File: config.mk
export PLATFORM = ihp-sg13g2
export DESIGN_NAME = pipe_ctrl
export DESIGN_NICKNAME = d
export VERILOG_FILES = /design/src/rtl/pipe_ctrl_pkg.sv /design/src/rtl/pipe_ctrl_shadow.sv /design/src/rtl/pipe_ctrl.sv
export SDC_FILE = /design/constraint.sdc
export NUM_CORES = 1
export LEC_CHECK = 0
export BUFFER_PORTS_ARGS = -buffer_cell sg13g2_buf_1
export CAP_MARGIN = 20
export CORE_ASPECT_RATIO = 0.75
export CORE_MARGIN = 20
export CORE_UTILIZATION = 57
export CTS_BUF_LIST = sg13g2_buf_8
export DETAILED_ROUTE_END_ITERATION = 6
export PLACE_DENSITY = 0.84
export RECOVER_POWER = 25
export SLEW_MARGIN = 20
export SYNTH_ARGS = -nofsm -noshare
export SYNTH_HDL_FRONTEND = slang
export SYNTH_SLANG_ARGS = --single-unit
File: constraint.sdc
create_clock -name i_clk -period 1.69 [get_ports i_clk]
set_input_delay 0.169 -clock i_clk [delete_from_list [all_inputs] [get_ports i_clk]]
set_output_delay 0.169 -clock i_clk [all_outputs]
set_load 0.05 [all_outputs]
File: src/rtl/pipe_ctrl_pkg.sv
// pipe_ctrl_pkg: shared types and helpers for the 5-stage pipeline controller.
//   state_t        controller FSM states
//   shadow_op_t    per-cycle update command for the shadow destination pipe
//   shadow_entry_t one in-flight instruction slot {vld, wr, rd}
//   decode_t       register usage extracted from an instruction word
//   decode_instr() opcode-based register usage decode (RV32I)
package pipe_ctrl_pkg;

    localparam logic [6:0] OP_R      = 7'b0110011;
    localparam logic [6:0] OP_IMM    = 7'b0010011;
    localparam logic [6:0] OP_LOAD   = 7'b0000011;
    localparam logic [6:0] OP_STORE  = 7'b0100011;
    localparam logic [6:0] OP_BRANCH = 7'b1100011;
    localparam logic [6:0] OP_JAL    = 7'b1101111;
    localparam logic [6:0] OP_JALR   = 7'b1100111;
    localparam logic [6:0] OP_LUI    = 7'b0110111;
    localparam logic [6:0] OP_AUIPC  = 7'b0010111;

    typedef enum logic [1:0] {
        ST_BOOT   = 2'd0,
        ST_RUN    = 2'd1,
        ST_DRAIN  = 2'd2,
        ST_HALTED = 2'd3
    } state_t;

    typedef enum logic [2:0] {
        SH_HOLD     = 3'd0,
        SH_CLEAR    = 3'd1,
        SH_ADVANCE  = 3'd2,
        SH_BUBBLE   = 3'd3,
        SH_REDIRECT = 3'd4
    } shadow_op_t;

    typedef struct packed {
        logic       vld;
        logic       wr;
        logic [4:0] rd;
    } shadow_entry_t;

    typedef struct packed {
        logic       wr;
        logic [4:0] rd;
        logic       rs1_use;
        logic [4:0] rs1;
        logic       rs2_use;
        logic [4:0] rs2;
    } decode_t;

    function automatic decode_t decode_instr(input logic [31:0] instr);
        decode_t d;
        d.rd      = instr[11:7];
        d.rs1     = instr[19:15];
        d.rs2     = instr[24:20];
        d.wr      = 1'b0;
        d.rs1_use = 1'b0;
        d.rs2_use = 1'b0;
        case (instr[6:0])
            OP_R: begin
                d.wr      = 1'b1;
                d.rs1_use = 1'b1;
                d.rs2_use = 1'b1;
            end
            OP_IMM, OP_LOAD, OP_JALR: begin
                d.wr      = 1'b1;
                d.rs1_use = 1'b1;
            end
            OP_STORE, OP_BRANCH: begin
                d.rs1_use = 1'b1;
                d.rs2_use = 1'b1;
            end
            OP_JAL, OP_LUI, OP_AUIPC: begin
                d.wr = 1'b1;
            end
            default: ;
        endcase
        // x0 is hardwired zero, so writing it can never create a dependency
        if (d.rd == 5'd0) begin
            d.wr = 1'b0;
        end
        return d;
    endfunction

endpackage

File: src/rtl/pipe_ctrl_shadow.sv
// pipe_ctrl_shadow: three-entry shadow of the EX/MEM/WB destination registers.
//   clk, rst        clock, synchronous active-high reset (empties the pipe)
//   op              update command for this cycle (hold/clear/advance/bubble/redirect)
//   id_entry        entry loaded into EX on an advance
//   rs1_use/rs1     first source operand of the instruction in ID
//   rs2_use/rs2     second source operand of the instruction in ID
//   raw             a used, non-x0 source matches a pending writer in EX, MEM or WB
//   ex_vld/mem_vld/wb_vld  slot occupancy
module pipe_ctrl_shadow
    import pipe_ctrl_pkg::*;
(
    input  logic          clk,
    input  logic          rst,
    input  shadow_op_t    op,
    input  shadow_entry_t id_entry,
    input  logic          rs1_use,
    input  logic [4:0]    rs1,
    input  logic          rs2_use,
    input  logic [4:0]    rs2,
    output logic          raw,
    output logic          ex_vld,
    output logic          mem_vld,
    output logic          wb_vld
);

    shadow_entry_t ex_q, mem_q, wb_q;

    always_ff @(posedge clk) begin
        if (rst) begin
            ex_q  <= '0;
            mem_q <= '0;
            wb_q  <= '0;
        end else begin
            case (op)
                SH_CLEAR: begin
                    ex_q  <= '0;
                    mem_q <= '0;
                    wb_q  <= '0;
                end
                SH_ADVANCE: begin
                    ex_q  <= id_entry;
                    mem_q <= ex_q;
                    wb_q  <= mem_q;
                end
                SH_BUBBLE: begin
                    ex_q  <= '0;
                    mem_q <= ex_q;
                    wb_q  <= mem_q;
                end
                SH_REDIRECT: begin
                    ex_q  <= '0;
                    mem_q <= '0;
                    wb_q  <= mem_q;
                end
                default: ;
            endcase
        end
    end

    function automatic logic hit(input shadow_entry_t e, input logic [4:0] rs);
        return e.vld & e.wr & (e.rd == rs);
    endfunction

    // WB is included: the register file has no write-through path
    logic rs1_hit, rs2_hit;
    always_comb begin
        rs1_hit = rs1_use & (rs1 != 5'd0) & (hit(ex_q, rs1) | hit(mem_q, rs1) | hit(wb_q, rs1));
        rs2_hit = rs2_use & (rs2 != 5'd0) & (hit(ex_q, rs2) | hit(mem_q, rs2) | hit(wb_q, rs2));
    end

    assign raw     = rs1_hit | rs2_hit;
    assign ex_vld  = ex_q.vld;
    assign mem_vld = mem_q.vld;
    assign wb_vld  = wb_q.vld;

endmodule

File: src/rtl/pipe_ctrl.sv
// pipe_ctrl: sequencing controller for a non-forwarding 5-stage RV32I pipeline.
//   i_clk, i_rst                     clock, synchronous active-high reset
//   i_id_vld, i_id_instr             instruction currently in ID
//   i_mem_redirect, i_mem_is_ctrl    taken control transfer / control insn in MEM
//   i_mem_stall                      LSU not ready, freeze everything
//   o_*_en                           pipeline-register load enables
//   o_*_flush                        load a bubble (wins over the enable)
//   o_insn_vld, o_halted             retire strobe, drained-after-halt flag
//   o_cnt_*                          cycle / retired / control / redirect counters
//
// state   | meaning
// BOOT    | one cycle after reset: flush front end, clear shadow
// RUN     | normal issue with RAW stalls and redirects
// DRAIN   | halt marker seen; no new issue, let EX/MEM/WB empty
// HALTED  | pipeline empty, everything frozen until reset
module pipe_ctrl
    import pipe_ctrl_pkg::*;
#(
    parameter logic [31:0] HALT_INSN = 32'h1111_1111,
    parameter int          CNT_W     = 32
) (
    input  logic             i_clk,
    input  logic             i_rst,
    input  logic             i_id_vld,
    input  logic [31:0]      i_id_instr,
    input  logic             i_mem_redirect,
    input  logic             i_mem_is_ctrl,
    input  logic             i_mem_stall,
    output logic             o_pc_en,
    output logic             o_ifid_en,
    output logic             o_idex_en,
    output logic             o_exmem_en,
    output logic             o_memwb_en,
    output logic             o_ifid_flush,
    output logic             o_idex_flush,
    output logic             o_exmem_flush,
    output logic             o_insn_vld,
    output logic             o_halted,
    output logic [CNT_W-1:0] o_cnt_cycle,
    output logic [CNT_W-1:0] o_cnt_retired,
    output logic [CNT_W-1:0] o_cnt_ctrl,
    output logic [CNT_W-1:0] o_cnt_redirect
);

    state_t        state, state_nxt;
    shadow_op_t    sh_op;
    decode_t       dec;
    shadow_entry_t id_entry;
    logic          sh_raw, ex_vld, mem_vld, wb_vld;
    logic          raw, is_halt, active;

    always_comb begin
        dec      = decode_instr(i_id_instr);
        id_entry = '{vld: i_id_vld, wr: dec.wr, rd: dec.rd};
    end

    pipe_ctrl_shadow u_shadow (
        .clk      (i_clk),
        .rst      (i_rst),
        .op       (sh_op),
        .id_entry (id_entry),
        .rs1_use  (dec.rs1_use),
        .rs1      (dec.rs1),
        .rs2_use  (dec.rs2_use),
        .rs2      (dec.rs2),
        .raw      (sh_raw),
        .ex_vld   (ex_vld),
        .mem_vld  (mem_vld),
        .wb_vld   (wb_vld)
    );

    assign raw     = i_id_vld & sh_raw;
    assign is_halt = i_id_vld & (i_id_instr == HALT_INSN);
    assign active  = (state == ST_RUN) || (state == ST_DRAIN);

    always_ff @(posedge i_clk) begin
        if (i_rst) begin
            state <= ST_BOOT;
        end else begin
            state <= state_nxt;
        end
    end

    always_comb begin
        state_nxt     = state;
        sh_op         = SH_HOLD;
        o_pc_en       = 1'b0;
        o_ifid_en     = 1'b0;
        o_idex_en     = 1'b0;
        o_exmem_en    = 1'b0;
        o_memwb_en    = 1'b0;
        o_ifid_flush  = 1'b0;
        o_idex_flush  = 1'b0;
        o_exmem_flush = 1'b0;
        o_halted      = 1'b0;
        if (i_rst) begin
            // BOOT values are presented while reset is held, before state is known
            o_ifid_flush  = 1'b1;
            o_idex_flush  = 1'b1;
            o_exmem_flush = 1'b1;
        end else begin
            case (state)
                ST_BOOT: begin
                    o_ifid_flush  = 1'b1;
                    o_idex_flush  = 1'b1;
                    o_exmem_flush = 1'b1;
                    sh_op         = SH_CLEAR;
                    state_nxt     = ST_RUN;
                end
                ST_RUN, ST_DRAIN: begin
                    if (i_mem_stall) begin
                        sh_op = SH_HOLD;
                    end else if (i_mem_redirect) begin
                        o_pc_en       = 1'b1;
                        o_ifid_en     = 1'b1;
                        o_idex_en     = 1'b1;
                        o_exmem_en    = 1'b1;
                        o_memwb_en    = 1'b1;
                        o_ifid_flush  = 1'b1;
                        o_idex_flush  = 1'b1;
                        o_exmem_flush = 1'b1;
                        sh_op         = SH_REDIRECT;
                        // a halt marker seen in DRAIN was on the wrong path
                        state_nxt     = ST_RUN;
                    end else if ((state == ST_DRAIN) || raw || is_halt) begin
                        o_idex_en    = 1'b1;
                        o_exmem_en   = 1'b1;
                        o_memwb_en   = 1'b1;
                        o_idex_flush = 1'b1;
                        sh_op        = SH_BUBBLE;
                        if ((state == ST_RUN) && !raw && is_halt) begin
                            state_nxt = ST_DRAIN;
                        end
                        // WB leaves this cycle, so empty EX/MEM means empty next cycle
                        if ((state == ST_DRAIN) && !ex_vld && !mem_vld) begin
                            state_nxt = ST_HALTED;
                        end
                    end else begin
                        o_pc_en    = 1'b1;
                        o_ifid_en  = 1'b1;
                        o_idex_en  = 1'b1;
                        o_exmem_en = 1'b1;
                        o_memwb_en = 1'b1;
                        sh_op      = SH_ADVANCE;
                    end
                end
                ST_HALTED: begin
                    o_halted = 1'b1;
                end
                default: state_nxt = ST_BOOT;
            endcase
        end
    end

    assign o_insn_vld = wb_vld & ~i_mem_stall & active & ~i_rst;

    always_ff @(posedge i_clk) begin
        if (i_rst) begin
            o_cnt_cycle    <= '0;
            o_cnt_retired  <= '0;
            o_cnt_ctrl     <= '0;
            o_cnt_redirect <= '0;
        end else if (active) begin
            o_cnt_cycle <= o_cnt_cycle + CNT_W'(1);
            if (o_insn_vld) begin
                o_cnt_retired <= o_cnt_retired + CNT_W'(1);
            end
            if (i_mem_is_ctrl && !i_mem_stall) begin
                o_cnt_ctrl <= o_cnt_ctrl + CNT_W'(1);
            end
            if (i_mem_redirect && !i_mem_stall) begin
                o_cnt_redirect <= o_cnt_redirect + CNT_W'(1);
            end
        end
    end

endmodule

==> results of run 1 <==
[logic make-up after synthesis]
group           after synthesis
simple gates                412
compound gates               54
flops                       151
xor+xnor                    148
mux                           5
other cells                   1
buf+inv                      85
[cells in the final DEF (no fill, tap or decap), types with 11 or more instances in the layout]
cell type,netlist,routed
inv_1,31,40
nor2_1,150,150
tiehi,1,151
o21ai_1,19,19
and2_1,17,17
and3_1,13,11
a21oi_1,16,15
and4_1,15,15
buf_2,5,11
nand3_1,51,51
buf_1,45,229
a22oi_1,11,11
nor4_1,17,13
nand4_1,34,34
nor3_1,19,18
nand2_1,66,66
buf_8,2,54
xor2_1,88,88
xnor2_1,60,60
dfrbpq_1,151,143
[through the flow]
step           std cells  power (mW)  instance area, µm²  setup slack [ps]   util
5_1_grt             1256        8.57               18300              -183  0.752
2_1_floorplan       1006        5.06               15600              -159      -
6_report            1256        8.37               18300             -87.8  0.752
3_3_place_gp        1185        5.13               16900               140  0.695
4_1_cts             1249        8.38               18200             -76.9  0.748
3_5_place_dp        1185        5.14               16900              80.7  0.695
[per-layer routing]
metal	up-vias	part of all wire
Metal2	3012	0.54
Metal3	166	0.43
Metal1	3621	-
Metal5	-	0.00075
Metal4	2	0.027
[where the power goes]
part           internal (mW)  switching (mW)  total (mW)
logic                 0.0691           0.184       0.253
registers               4.85         0.00700        4.86
clock network           2.13            1.12        3.26
[final cells by class]
class	instances	area [µm²]	area share
Timing Repair Buffer	246	1890	0.104
Clock buffer	49	1160	0.0632
Clock inverter	9	49.0	0.00268
Multi-Input combinational cell	619	6520	0.356
Tie cell	151	1100	0.0599
Inverter	31	169	0.00923
Sequential cell	151	7410	0.405
[flip-flops by register name, summed over array words and instances, names as in the netlist, 2 cells and up]
signal,flops
u_shadow.wb_q,6
o_cnt_cycle,32
o_cnt_ctrl,32
u_shadow.mem_q,6
o_cnt_redirect,32
u_shadow.ex_q,6
o_cnt_retired,32
state,2
[what timing repair did]
item,CTS,global route
resized for setup,7,11
hold buffers,0,0
pin swaps,8,10
endpoints found under the hold margin,0,0
setup buffers,6,7
endpoints found under the setup margin,4,21
[how the worst min path moves through the flow]
| stage | startpoint | end |
|---|---|---|
| 3_5_place_dp | u_shadow.ex_q[5] | u_shadow.ex_q[5] |
| 5_1_grt | i_id_instr[9] | u_shadow.ex_q[2] |
| 4_1_cts | i_id_instr[9] | u_shadow.ex_q[2] |
| 6_report | i_id_instr[9] | u_shadow.ex_q[2] |
| 3_3_place_gp | o_cnt_cycle[31] | o_cnt_cycle[31] |
| 2_1_floorplan | u_shadow.ex_q[5] | u_shadow.ex_q[5] |
[worst reg2reg max path, stage delays in order, from the launching register on]
cell	delay [ps]
dfrbpq_1	220
xnor2_1	140
buf_1	140
nor4_2	150
buf_2	130
and3_2	190
buf_1	160
nand4_1	150
xor2_1	120
nor2_1	50
==> impl_metrics.env, run 1 <==
export IMPL_synth_mux_area_frac=0.00627
export IMPL_startpoint="u_shadow.mem_q[0]"
export IMPL_dieArea_um2=39900
export IMPL_vias_per_cell=5.41
export IMPL_grt_max_degree=17
export IMPL_skew_ps=6.01
export IMPL_period_share=1.05
export IMPL_n_tap_cell=0
export IMPL_synthDominantCellAreaShare=0.511
export IMPL_hp_class="primary input to flip-flop"
export IMPL_nNetsFinal=1287
export IMPL_max_clock_path_buffers=3
export IMPL_ir_worst_vdd_mv=13.5
export IMPL_cts_max_level=5
export IMPL_whs_ps=66.4
export IMPL_grt_pass1_vias=6877
export IMPL_hold_violations=0
export IMPL_end_kind="output pin"
export IMPL_use_metal4=0.000339
export IMPL_n_fill_cell=1065
export IMPL_tritoncts="built"
export IMPL_num_antenna_cells=0
export IMPL_drt_pass1_iterations=4
export IMPL_fin_crit_ps=1780
export IMPL_ys_types=33
export IMPL_worstRegToRegCells=9
export IMPL_reg2reg_to="o_cnt_retired[25]"
export IMPL_wl_metal4_um=818
export IMPL_use_metal2=0.259
export IMPL_yosys_top_cells_area="dfrbpq_1 51%, xor2_1 8.8%, nor2_1 7.5%, xnor2_1 6.0%, nand2_1 3.3%"
export IMPL_first_iter_violations=389
export IMPL_wl_metal3_mm=13.2
export IMPL_ys_flop_type="dfrbpq_1"
export IMPL_critPathMaxFanout=3
export IMPL_synthCells=856
export IMPL_criticalPathCategory="flip-flop to output pin"
export IMPL_violations="max-fanout violations, negative setup slack"
export IMPL_tightestPinTransition_ps=375
export IMPL_die_h_um=178
export IMPL_synth_comb_area_leader="simple AND/OR/NAND/NOR gates"
export IMPL_ys_ff_latch=151
export IMPL_slowest_delay_ps=190
export IMPL_yosys_area_top_type="dfrbpq_1"
export IMPL_relSlewSlack=0.850
export IMPL_clkTransAtPathRegs_ps=30
export IMPL_rsz0062_at_grt="true"
export IMPL_rows=35
export IMPL_numCtsBuffers=49
export IMPL_syn_cell_area_um2=14500
export IMPL_rrSetupSlack_ps=100
export IMPL_status="complete, but fails checks"
export IMPL_synth_compound_area_frac=0.0378
export IMPL_critPathArrivalTime_ps=1610
export IMPL_setup_viol=3
export IMPL_die_w_um=224
export IMPL_drv_slew=0
export IMPL_antenna_found_initial=0
export IMPL_cp_top_family="compound AO/OA/AOI/OAI gates"
export IMPL_yosysSeqAreaShare=0.511
export IMPL_avgRoutedWirePerCell_um=24.5
export IMPL_gp_congestion=0.581
export IMPL_syn_area_per_cell_um2=16.9
export IMPL_maxCapViolations=0
export IMPL_dpl_hpwl_mm=23.8
export IMPL_portBuffers=175
export IMPL_tns_ps=-196
export IMPL_worst_slack_ps=-87.8
export IMPL_synthXorXnorAreaFrac=0.148
export IMPL_grt_use_metal3=0.158
export IMPL_cp_num_buf_inv=3
export IMPL_yosysMostFrequentCell="dfrbpq_1"
export IMPL_p_leak_nw=478
export IMPL_io_pins=176
export IMPL_grt_overflow=0
export IMPL_drt_wl_total_mm=30.7
export IMPL_grt_pass1_wl_mm=46.9
export IMPL_crit_top_cell="buf_2"
export IMPL_worst_path_stages=9
export IMPL_critPathLaunchType="flip-flop"
export IMPL_cts_root_buffer="buf_8"
export IMPL_r2r_start="state[0]"
export IMPL_via_count=6801
export IMPL_cp_cell_sequence="buf_2, xor2_1, nor4_1, a22oi_1, a221oi_1, buf_2, or2_1, o21ai_1, buf_8"
export IMPL_crit_slowest_cell="dfrbpq_2"
export IMPL_syn2layout_area_growth_pct=26.3
export IMPL_track_usage=0.101
export IMPL_synth_simple_area_share=0.254
export IMPL_powerDensity_nw_per_um2=458
export IMPL_drv_fanout=1
export IMPL_cp_endpoint="o_pc_en"
export IMPL_drc=0
export IMPL_wl_metal2_mm=16.7
export IMPL_synthTopCellsByCount="151 x dfrbpq_1, 150 x nor2_1, 88 x xor2_1, 66 x nand2_1, 60 x xnor2_1"
export IMPL_drive_above_1_share=0.0709
export IMPL_final_antenna_net_count=0
export IMPL_clock_sinks=151
export IMPL_coreArea_um2=24300
export IMPL_fmax_ghz=0.562
export IMPL_min_path_cells=3
export IMPL_worst_ep_required_time_ps=1520
export IMPL_clk_latency_ps=300
export IMPL_grt_busiest_layer="Metal2"
export IMPL_initial_utilization=0.595
export IMPL_ys_warn_count=1
(Power assumes the default switching activity.)
==> inputs of run 2 (changes only) <==
--- a/config.mk
+++ b/config.mk
@@ -5,15 +5,15 @@
 export SDC_FILE = /design/constraint.sdc
 export NUM_CORES = 1
 export LEC_CHECK = 0
+export ABC_AREA = 1
 export BUFFER_PORTS_ARGS = -buffer_cell sg13g2_buf_1
 export CAP_MARGIN = 20
 export CORE_ASPECT_RATIO = 0.75
 export CORE_MARGIN = 20
-export CORE_UTILIZATION = 57
+export CORE_UTILIZATION = 50
 export CTS_BUF_LIST = sg13g2_buf_8
 export DETAILED_ROUTE_END_ITERATION = 6
-export PLACE_DENSITY = 0.84
-export RECOVER_POWER = 25
+export PLACE_DENSITY = 0.75
 export SLEW_MARGIN = 20
 export SYNTH_ARGS = -nofsm -noshare
 export SYNTH_HDL_FRONTEND = slang
==> run 2 against run 1 <==
Setup slack worse by 730 ps. Synthesized cell count is 14% higher. The flow still finishes with violations (max-fanout violations, negative setup slack). Clock power is 2% higher. Largest cell class unchanged. Non-clock buffer count is 202 higher. First-iteration DRC count is 8.2% higher.
==> impl_metrics.env, run 2 <==
export IMPL_status="complete, but fails checks"
export IMPL_violations="max-fanout violations, negative setup slack"
export IMPL_wl_metal4_mm=1.11
export IMPL_drt_wl_total_mm=35.7
export IMPL_pwr_share_comb=0.117
export IMPL_syn_area_per_cell_um2=14.6
export IMPL_clkTransAtPathRegs_ps=30
export IMPL_initial_utilization=0.523
export IMPL_gp_congestion=0.567
export IMPL_crit_slowest_cell="dfrbpq_2"
export IMPL_final_antenna_net_count=0
export IMPL_relSlewSlack=0.894
export IMPL_mostFrequentLayoutCells="394 x buf_1, 151 x tiehi, 147 x nor2_1, 134 x inv_1, 130 x dfrbpq_1"
export IMPL_ir_worst_vdd_mv=9.38
export IMPL_drv_slew=0
export IMPL_dieArea_um2=43600
export IMPL_ys_flop_type="dfrbpq_1"
export IMPL_pre_cts_ws_ps=-629
export IMPL_mostFrequentLayoutCell="buf_1"
export IMPL_yosys_area_top_type="dfrbpq_1"
export IMPL_grt_pass1_vias=8747
export IMPL_drt_pass1_iterations=4
export IMPL_grt_max_degree=17
export IMPL_synthCells=974
export IMPL_hp_class="primary input to flip-flop"
export IMPL_final_area_um2=20600
export IMPL_critPathArrivalTime_ps=2680
export IMPL_rsz0062_at_grt="true"
export IMPL_fin_crit_ps=2510
export IMPL_rrSetupSlack_ps=-820
export IMPL_placed_area_um2=18100
export IMPL_via_count=8372
export IMPL_die_w_um=235
export IMPL_nNetsFinal=1633
export IMPL_power_share_switching=0.201
export IMPL_die_h_um=186
export IMPL_slowest_delay_ps=190
export IMPL_syn_cell_area_um2=14200
export IMPL_dpl_hpwl_mm=26.1
export IMPL_grt_overflow=0
export IMPL_end_kind="flip-flop"
export IMPL_drive_above_1_share=0.189
export IMPL_p_leak_nw=520
export IMPL_synthDominantCellAreaShare=0.521
export IMPL_crit_top_cell="nand2_2"
export IMPL_track_usage=0.109
export IMPL_critPathMaxFanout=3
export IMPL_cts_root_buffer="buf_8"
export IMPL_io_pins=176
export IMPL_first_iter_violations=421
export IMPL_clock_sinks=151
export IMPL_num_antenna_cells=0
export IMPL_tritoncts="built"
export IMPL_powerDensity_nw_per_um2=456
export IMPL_p_clk_frac=0.354
export IMPL_criticalPathCategory="flip-flop to flip-flop"
export IMPL_yosysMostFrequentCell="nor2_1"
export IMPL_drc=0
export IMPL_n_tap_cell=0
export IMPL_drv_fanout=1
export IMPL_max_clock_path_buffers=3
export IMPL_wl_metal2_mm=18.9
export IMPL_portBuffers=175
export IMPL_synthTopCellsByCount="184 x nor2_1, 151 x dfrbpq_1, 147 x inv_1, 132 x nor3_1, 108 x nand2_1"
export IMPL_clk_latency_ps=310
export IMPL_yosysSeqAreaShare=0.521
export IMPL_tightestPinTransition_ps=266
export IMPL_worst_ep_required_time_ps=1870
export IMPL_antenna_found_initial=0
export IMPL_fmax_ghz=0.399
export IMPL_grt_pass1_wl_mm=55.9
export IMPL_skew_ps=5.92
export IMPL_coreArea_um2=27100
export IMPL_vias_per_cell=5.22
export IMPL_cp_top_family="simple AND/OR/NAND/NOR gates"
export IMPL_p_seq_frac=0.529
export IMPL_cts_max_level=5
export IMPL_maxCapViolations=0
export IMPL_hold_violations=0
export IMPL_avgRoutedWirePerCell_um=22.2
export IMPL_yosys_top_cells_area="dfrbpq_1 52%, nor2_1 9.4%, nor3_1 8.4%, inv_1 5.6%, nand2_1 5.5%"
export IMPL_ys_ff_latch=151
export IMPL_internal_power_mw=7.50
export IMPL_period_share=1.48
export IMPL_wl_metal3_mm=15.7
export IMPL_rows=37
export IMPL_numCtsBuffers=49
export IMPL_ys_warn_count=1
export IMPL_cp_num_buf_inv=4
export IMPL_critPathLaunchType="flip-flop"
export IMPL_finalPower_mw=9.39
export IMPL_cts_hold_buffers=0
export IMPL_ys_types=29
export IMPL_switchingPower_mw=1.89
export IMPL_worst_slack_ps=-817
export IMPL_setup_viol=80
export IMPL_syn2layout_area_growth_pct=45.0
==> run 2: what timing repair did <==
item                                    in CTS  in global routing
pin swaps                                   25                 49
gates resized for setup                     50                105
setup buffers                              116                 52
endpoints found under the setup margin      70                125
==> run 2: final cells by class <==
cell class	instances	area [µm²]
clock buffer	49	1160
clock inverter	12	65.3
fill	1253	6540
inverter	147	853
multi-input combinational	647	6430
sequential	151	7440
tie	151	1100
timing repair buffer	448	3550
==> run 2: per-layer routing <==
layer | track usage | part of all wire
Metal5 | 0 | 0.00025
Metal4 | 0.00411 | 0.031
Metal3 | 0.172 | 0.44
Metal2 | 0.274 | 0.53
==> run 2: final timing paths <==
path	from	to	cells after the start
max	state[1]	o_cnt_redirect[24]	25
min	i_id_instr[7]	u_shadow.ex_q[0]	3
max reg2reg	state[1]	o_cnt_redirect[24]	25
min reg2reg	u_shadow.wb_q[5]	u_shadow.wb_q[5]	2
==> run 2: cells by family (layout without fill, tap and decap cells) <==
group / count (synthesis) / in the layout / synth area share
AND/OR/NAND/NOR: 552 / 552 / 0.333
buffers and inverters: 175 / 656 / 0.0712
flip-flops: 151 / 151 / 0.521
AO/OA/AOI/OAI: 78 / 78 / 0.0562
XOR/XNOR: 17 / 17 / 0.0174
other: 1 / 151 / 0.000511
==> run 2: power groups by stage <==
stage          clock network (mW)  logic, mW  registers (mW)
2_1_floorplan                   0      0.468            5.05
3_3_place_gp                    0      0.861            5.00
3_5_place_dp                    0      0.871            5.00
4_1_cts                      3.34       1.06            4.96
5_1_grt                      3.52       1.21            4.96
6_report                     3.33       1.10            4.96
==> run 2: tightest hold or removal path, stage by stage <==
cell and delay, ps:
buf_1 80, a22oi_1 90, nor2_1 40
==> run 2: per-stage QoR <==
stage / utilization / instances / setup TNS [ps] / hold slack [ps]
after detailed placement: 0.667 / 1463 / -18640 / 288
after global placement: 0.667 / 1463 / -13880 / 287
after floorplan: - / 1124 / -23940 / 270
final: 0.759 / 1605 / -30870 / 102
after global routing: 0.759 / 1605 / -46680 / 78.1
after CTS: 0.751 / 1638 / -23950 / 79.8
==> inputs of run 3 (changes only) <==
==> constraint.sdc (replaced) <==
create_clock -name i_clk -period 3.1 [get_ports i_clk]
set_input_delay 0.31 -clock i_clk [delete_from_list [all_inputs] [get_ports i_clk]]
set_output_delay 0.31 -clock i_clk [all_outputs]
set_load 0.05 [all_outputs]
==> run 3 against run 2 <==
The run ends with max-fanout violations unresolved. Power fell by 48%. Setup slack gained 1100 ps. Non-clock buffer count is 232 lower. Clock power decreased by 47%. First-iteration DRC count is 35% lower. Critical path depth shrank 9. Clock-buffer cell count stayed put. Via count is 13% lower. Sequential cell count unchanged. Cell area is 13% lower. Die area did not move. Sequential share of layout area grew 5.3 points. Largest cell class unchanged. Largest power group unchanged. Highest routed layer unchanged.
==> impl_metrics.env, run 3 (synthesis gave the netlist of run 2 again) <==
export IMPL_gp_congestion=0.577
export IMPL_tightestPinTransition_ps=427
export IMPL_post_place_cells=1302
export IMPL_via_count=7248
export IMPL_drt_wl_total_mm=29.8
export IMPL_whs_ps=240
export IMPL_grt_pass1_vias=7381
export IMPL_hold_end="u_shadow.ex_q[3]"
export IMPL_worst_ep_required_time_ps=3280
export IMPL_end_kind="flip-flop"
export IMPL_track_usage=0.0903
export IMPL_grt_pass1_wl_mm=46.1
export IMPL_fin_crit_ps=2840
export IMPL_n_tap_cell=0
export IMPL_criticalPathCategory="flip-flop to flip-flop"
export IMPL_rows=37
export IMPL_avgRoutedWirePerCell_um=21.8
export IMPL_max_clock_path_buffers=3
export IMPL_initial_utilization=0.523
export IMPL_hp_start="i_id_instr[10]"
export IMPL_r2r_start="state[0]"
export IMPL_fmax_ghz=0.352
export IMPL_tns_ps=0
export IMPL_p_leak_nw=647
export IMPL_pre_cts_ws_ps=203
export IMPL_setup_viol=0
export IMPL_numCtsBuffers=49
export IMPL_fin_cells=1370
export IMPL_syn2layout_area_growth_pct=25.9
export IMPL_reg2reg_to="o_cnt_cycle[31]"
export IMPL_drc=0
export IMPL_final_area_um2=17900
export IMPL_num_antenna_cells=0
export IMPL_critPathMaxFanout=6
export IMPL_skew_ps=6.50
export IMPL_antenna_found_initial=0
export IMPL_violations="max-fanout violations"
export IMPL_drv_fanout=1
export IMPL_cts_root_buffer="buf_8"
export IMPL_dieArea_um2=43600
export IMPL_worst_slack_ps=262
export IMPL_utilization=0.659
export IMPL_vias_per_cell=5.29
export IMPL_hp_class="primary input to flip-flop"
export IMPL_final_antenna_net_count=0
export IMPL_clkTransAtPathRegs_ps=30
export IMPL_clock_sinks=151
export IMPL_grt_overflow=0
export IMPL_nNetsFinal=1401
export IMPL_finalPower_mw=4.87
export IMPL_tritoncts="built"
export IMPL_portBuffers=175
export IMPL_cts_hold_buffers=0
export IMPL_powerDensity_nw_per_um2=273
export IMPL_first_iter_violations=274
export IMPL_hold_violations=0
export IMPL_die_h_um=186
export IMPL_critPathArrivalTime_ps=3020
export IMPL_min_path_cells=3
export IMPL_maxCapViolations=0
export IMPL_grt_max_degree=17
export IMPL_mostFrequentLayoutCells="216 x buf_1, 183 x nor2_1, 156 x inv_1, 151 x dfrbpq_1, 151 x tiehi"
export IMPL_coreArea_um2=27100
export IMPL_drt_pass1_iterations=5
export IMPL_n_fill_cell=1429
export IMPL_relSlewSlack=0.830
export IMPL_placed_area_um2=16600
export IMPL_critPathLaunchType="flip-flop"
export IMPL_mostFrequentLayoutCell="buf_1"
export IMPL_drive_above_1_share=0.0562
export IMPL_ir_worst_vdd_mv=7.13
export IMPL_clk_latency_ps=300
export IMPL_status="complete, but fails checks"
export IMPL_die_w_um=235
export IMPL_worstRegToRegCells=16
export IMPL_drv_slew=0
export IMPL_period_share=0.915
export IMPL_dpl_hpwl_mm=23.9
export IMPL_io_pins=176
export IMPL_rrSetupSlack_ps=260
export IMPL_cts_max_level=5
-- run 3: cell types whose count changed in the layout (fill, tap and decap cells not counted), sizes merged --
cell / change
inv: -3
buf: -232
-- run 3: final cells by class --
| class | instances | area (µm²) | share of cell area |
|---|---|---|---|
| Sequential cell | 151 | 7400 | 0.414 |
| Multi-Input combinational cell | 647 | 5800 | 0.325 |
| Timing Repair Buffer | 216 | 1570 | 0.0878 |
| Clock buffer | 49 | 1160 | 0.0647 |
| Tie cell | 151 | 1100 | 0.0614 |
| Inverter | 147 | 800 | 0.0448 |
| Clock inverter | 9 | 49.0 | 0.00274 |
-- run 3: per-layer routing --
metal,track usage,routed length [µm],up-vias
Metal4,0,728,2
Metal5,0,27,-
Metal2,0.207,14700,3164
Metal1,-,-,3949
Metal3,0.159,14400,133
-- run 3: how the worst max path moves through the flow --
| stage | slack (ps) | end | cells past startpoint | from |
|---|---|---|---|---|
| finish | 260 | o_cnt_cycle[31] | 16 | state[0] |
| global route | -10 | o_cnt_cycle[31] | 15 | state[0] |
| CTS | 180 | o_cnt_redirect[24] | 22 | state[0] |
| detailed placement | 200 | o_cnt_redirect[24] | 22 | state[0] |
| global placement | 410 | o_cnt_redirect[24] | 22 | state[0] |
| floorplan | 440 | o_cnt_retired[23] | 22 | state[0] |
-- run 3: critical path, cell delays in order, from the launching register on --
cell and delay, ps:
dfrbpq_1 220, xor2_1 180, buf_1 120, nand3_1 160, nor3_2 160, nand4_1 220, nor3_2 160, nand4_1 180
nor3_2 160, nand4_1 230, nor3_2 170, nand4_1 220, nor3_2 230, buf_1 120, nand4_1 90, nand2_1 60
nor2b_2 30
-- run 3: power breakdown --
group          internal [mW]  switching [mW]  total (mW)
Sequential              2.69          0.0195        2.71
Clock                   1.16           0.600        1.76
Combinational         0.0901           0.313       0.403
-- run 3: repair_timing --
item / CTS / global route
setup buffers: 0 / 10
resized for setup: 0 / 5
endpoints found under the setup margin: 0 / 11
hold endpoints to repair: 0 / 0
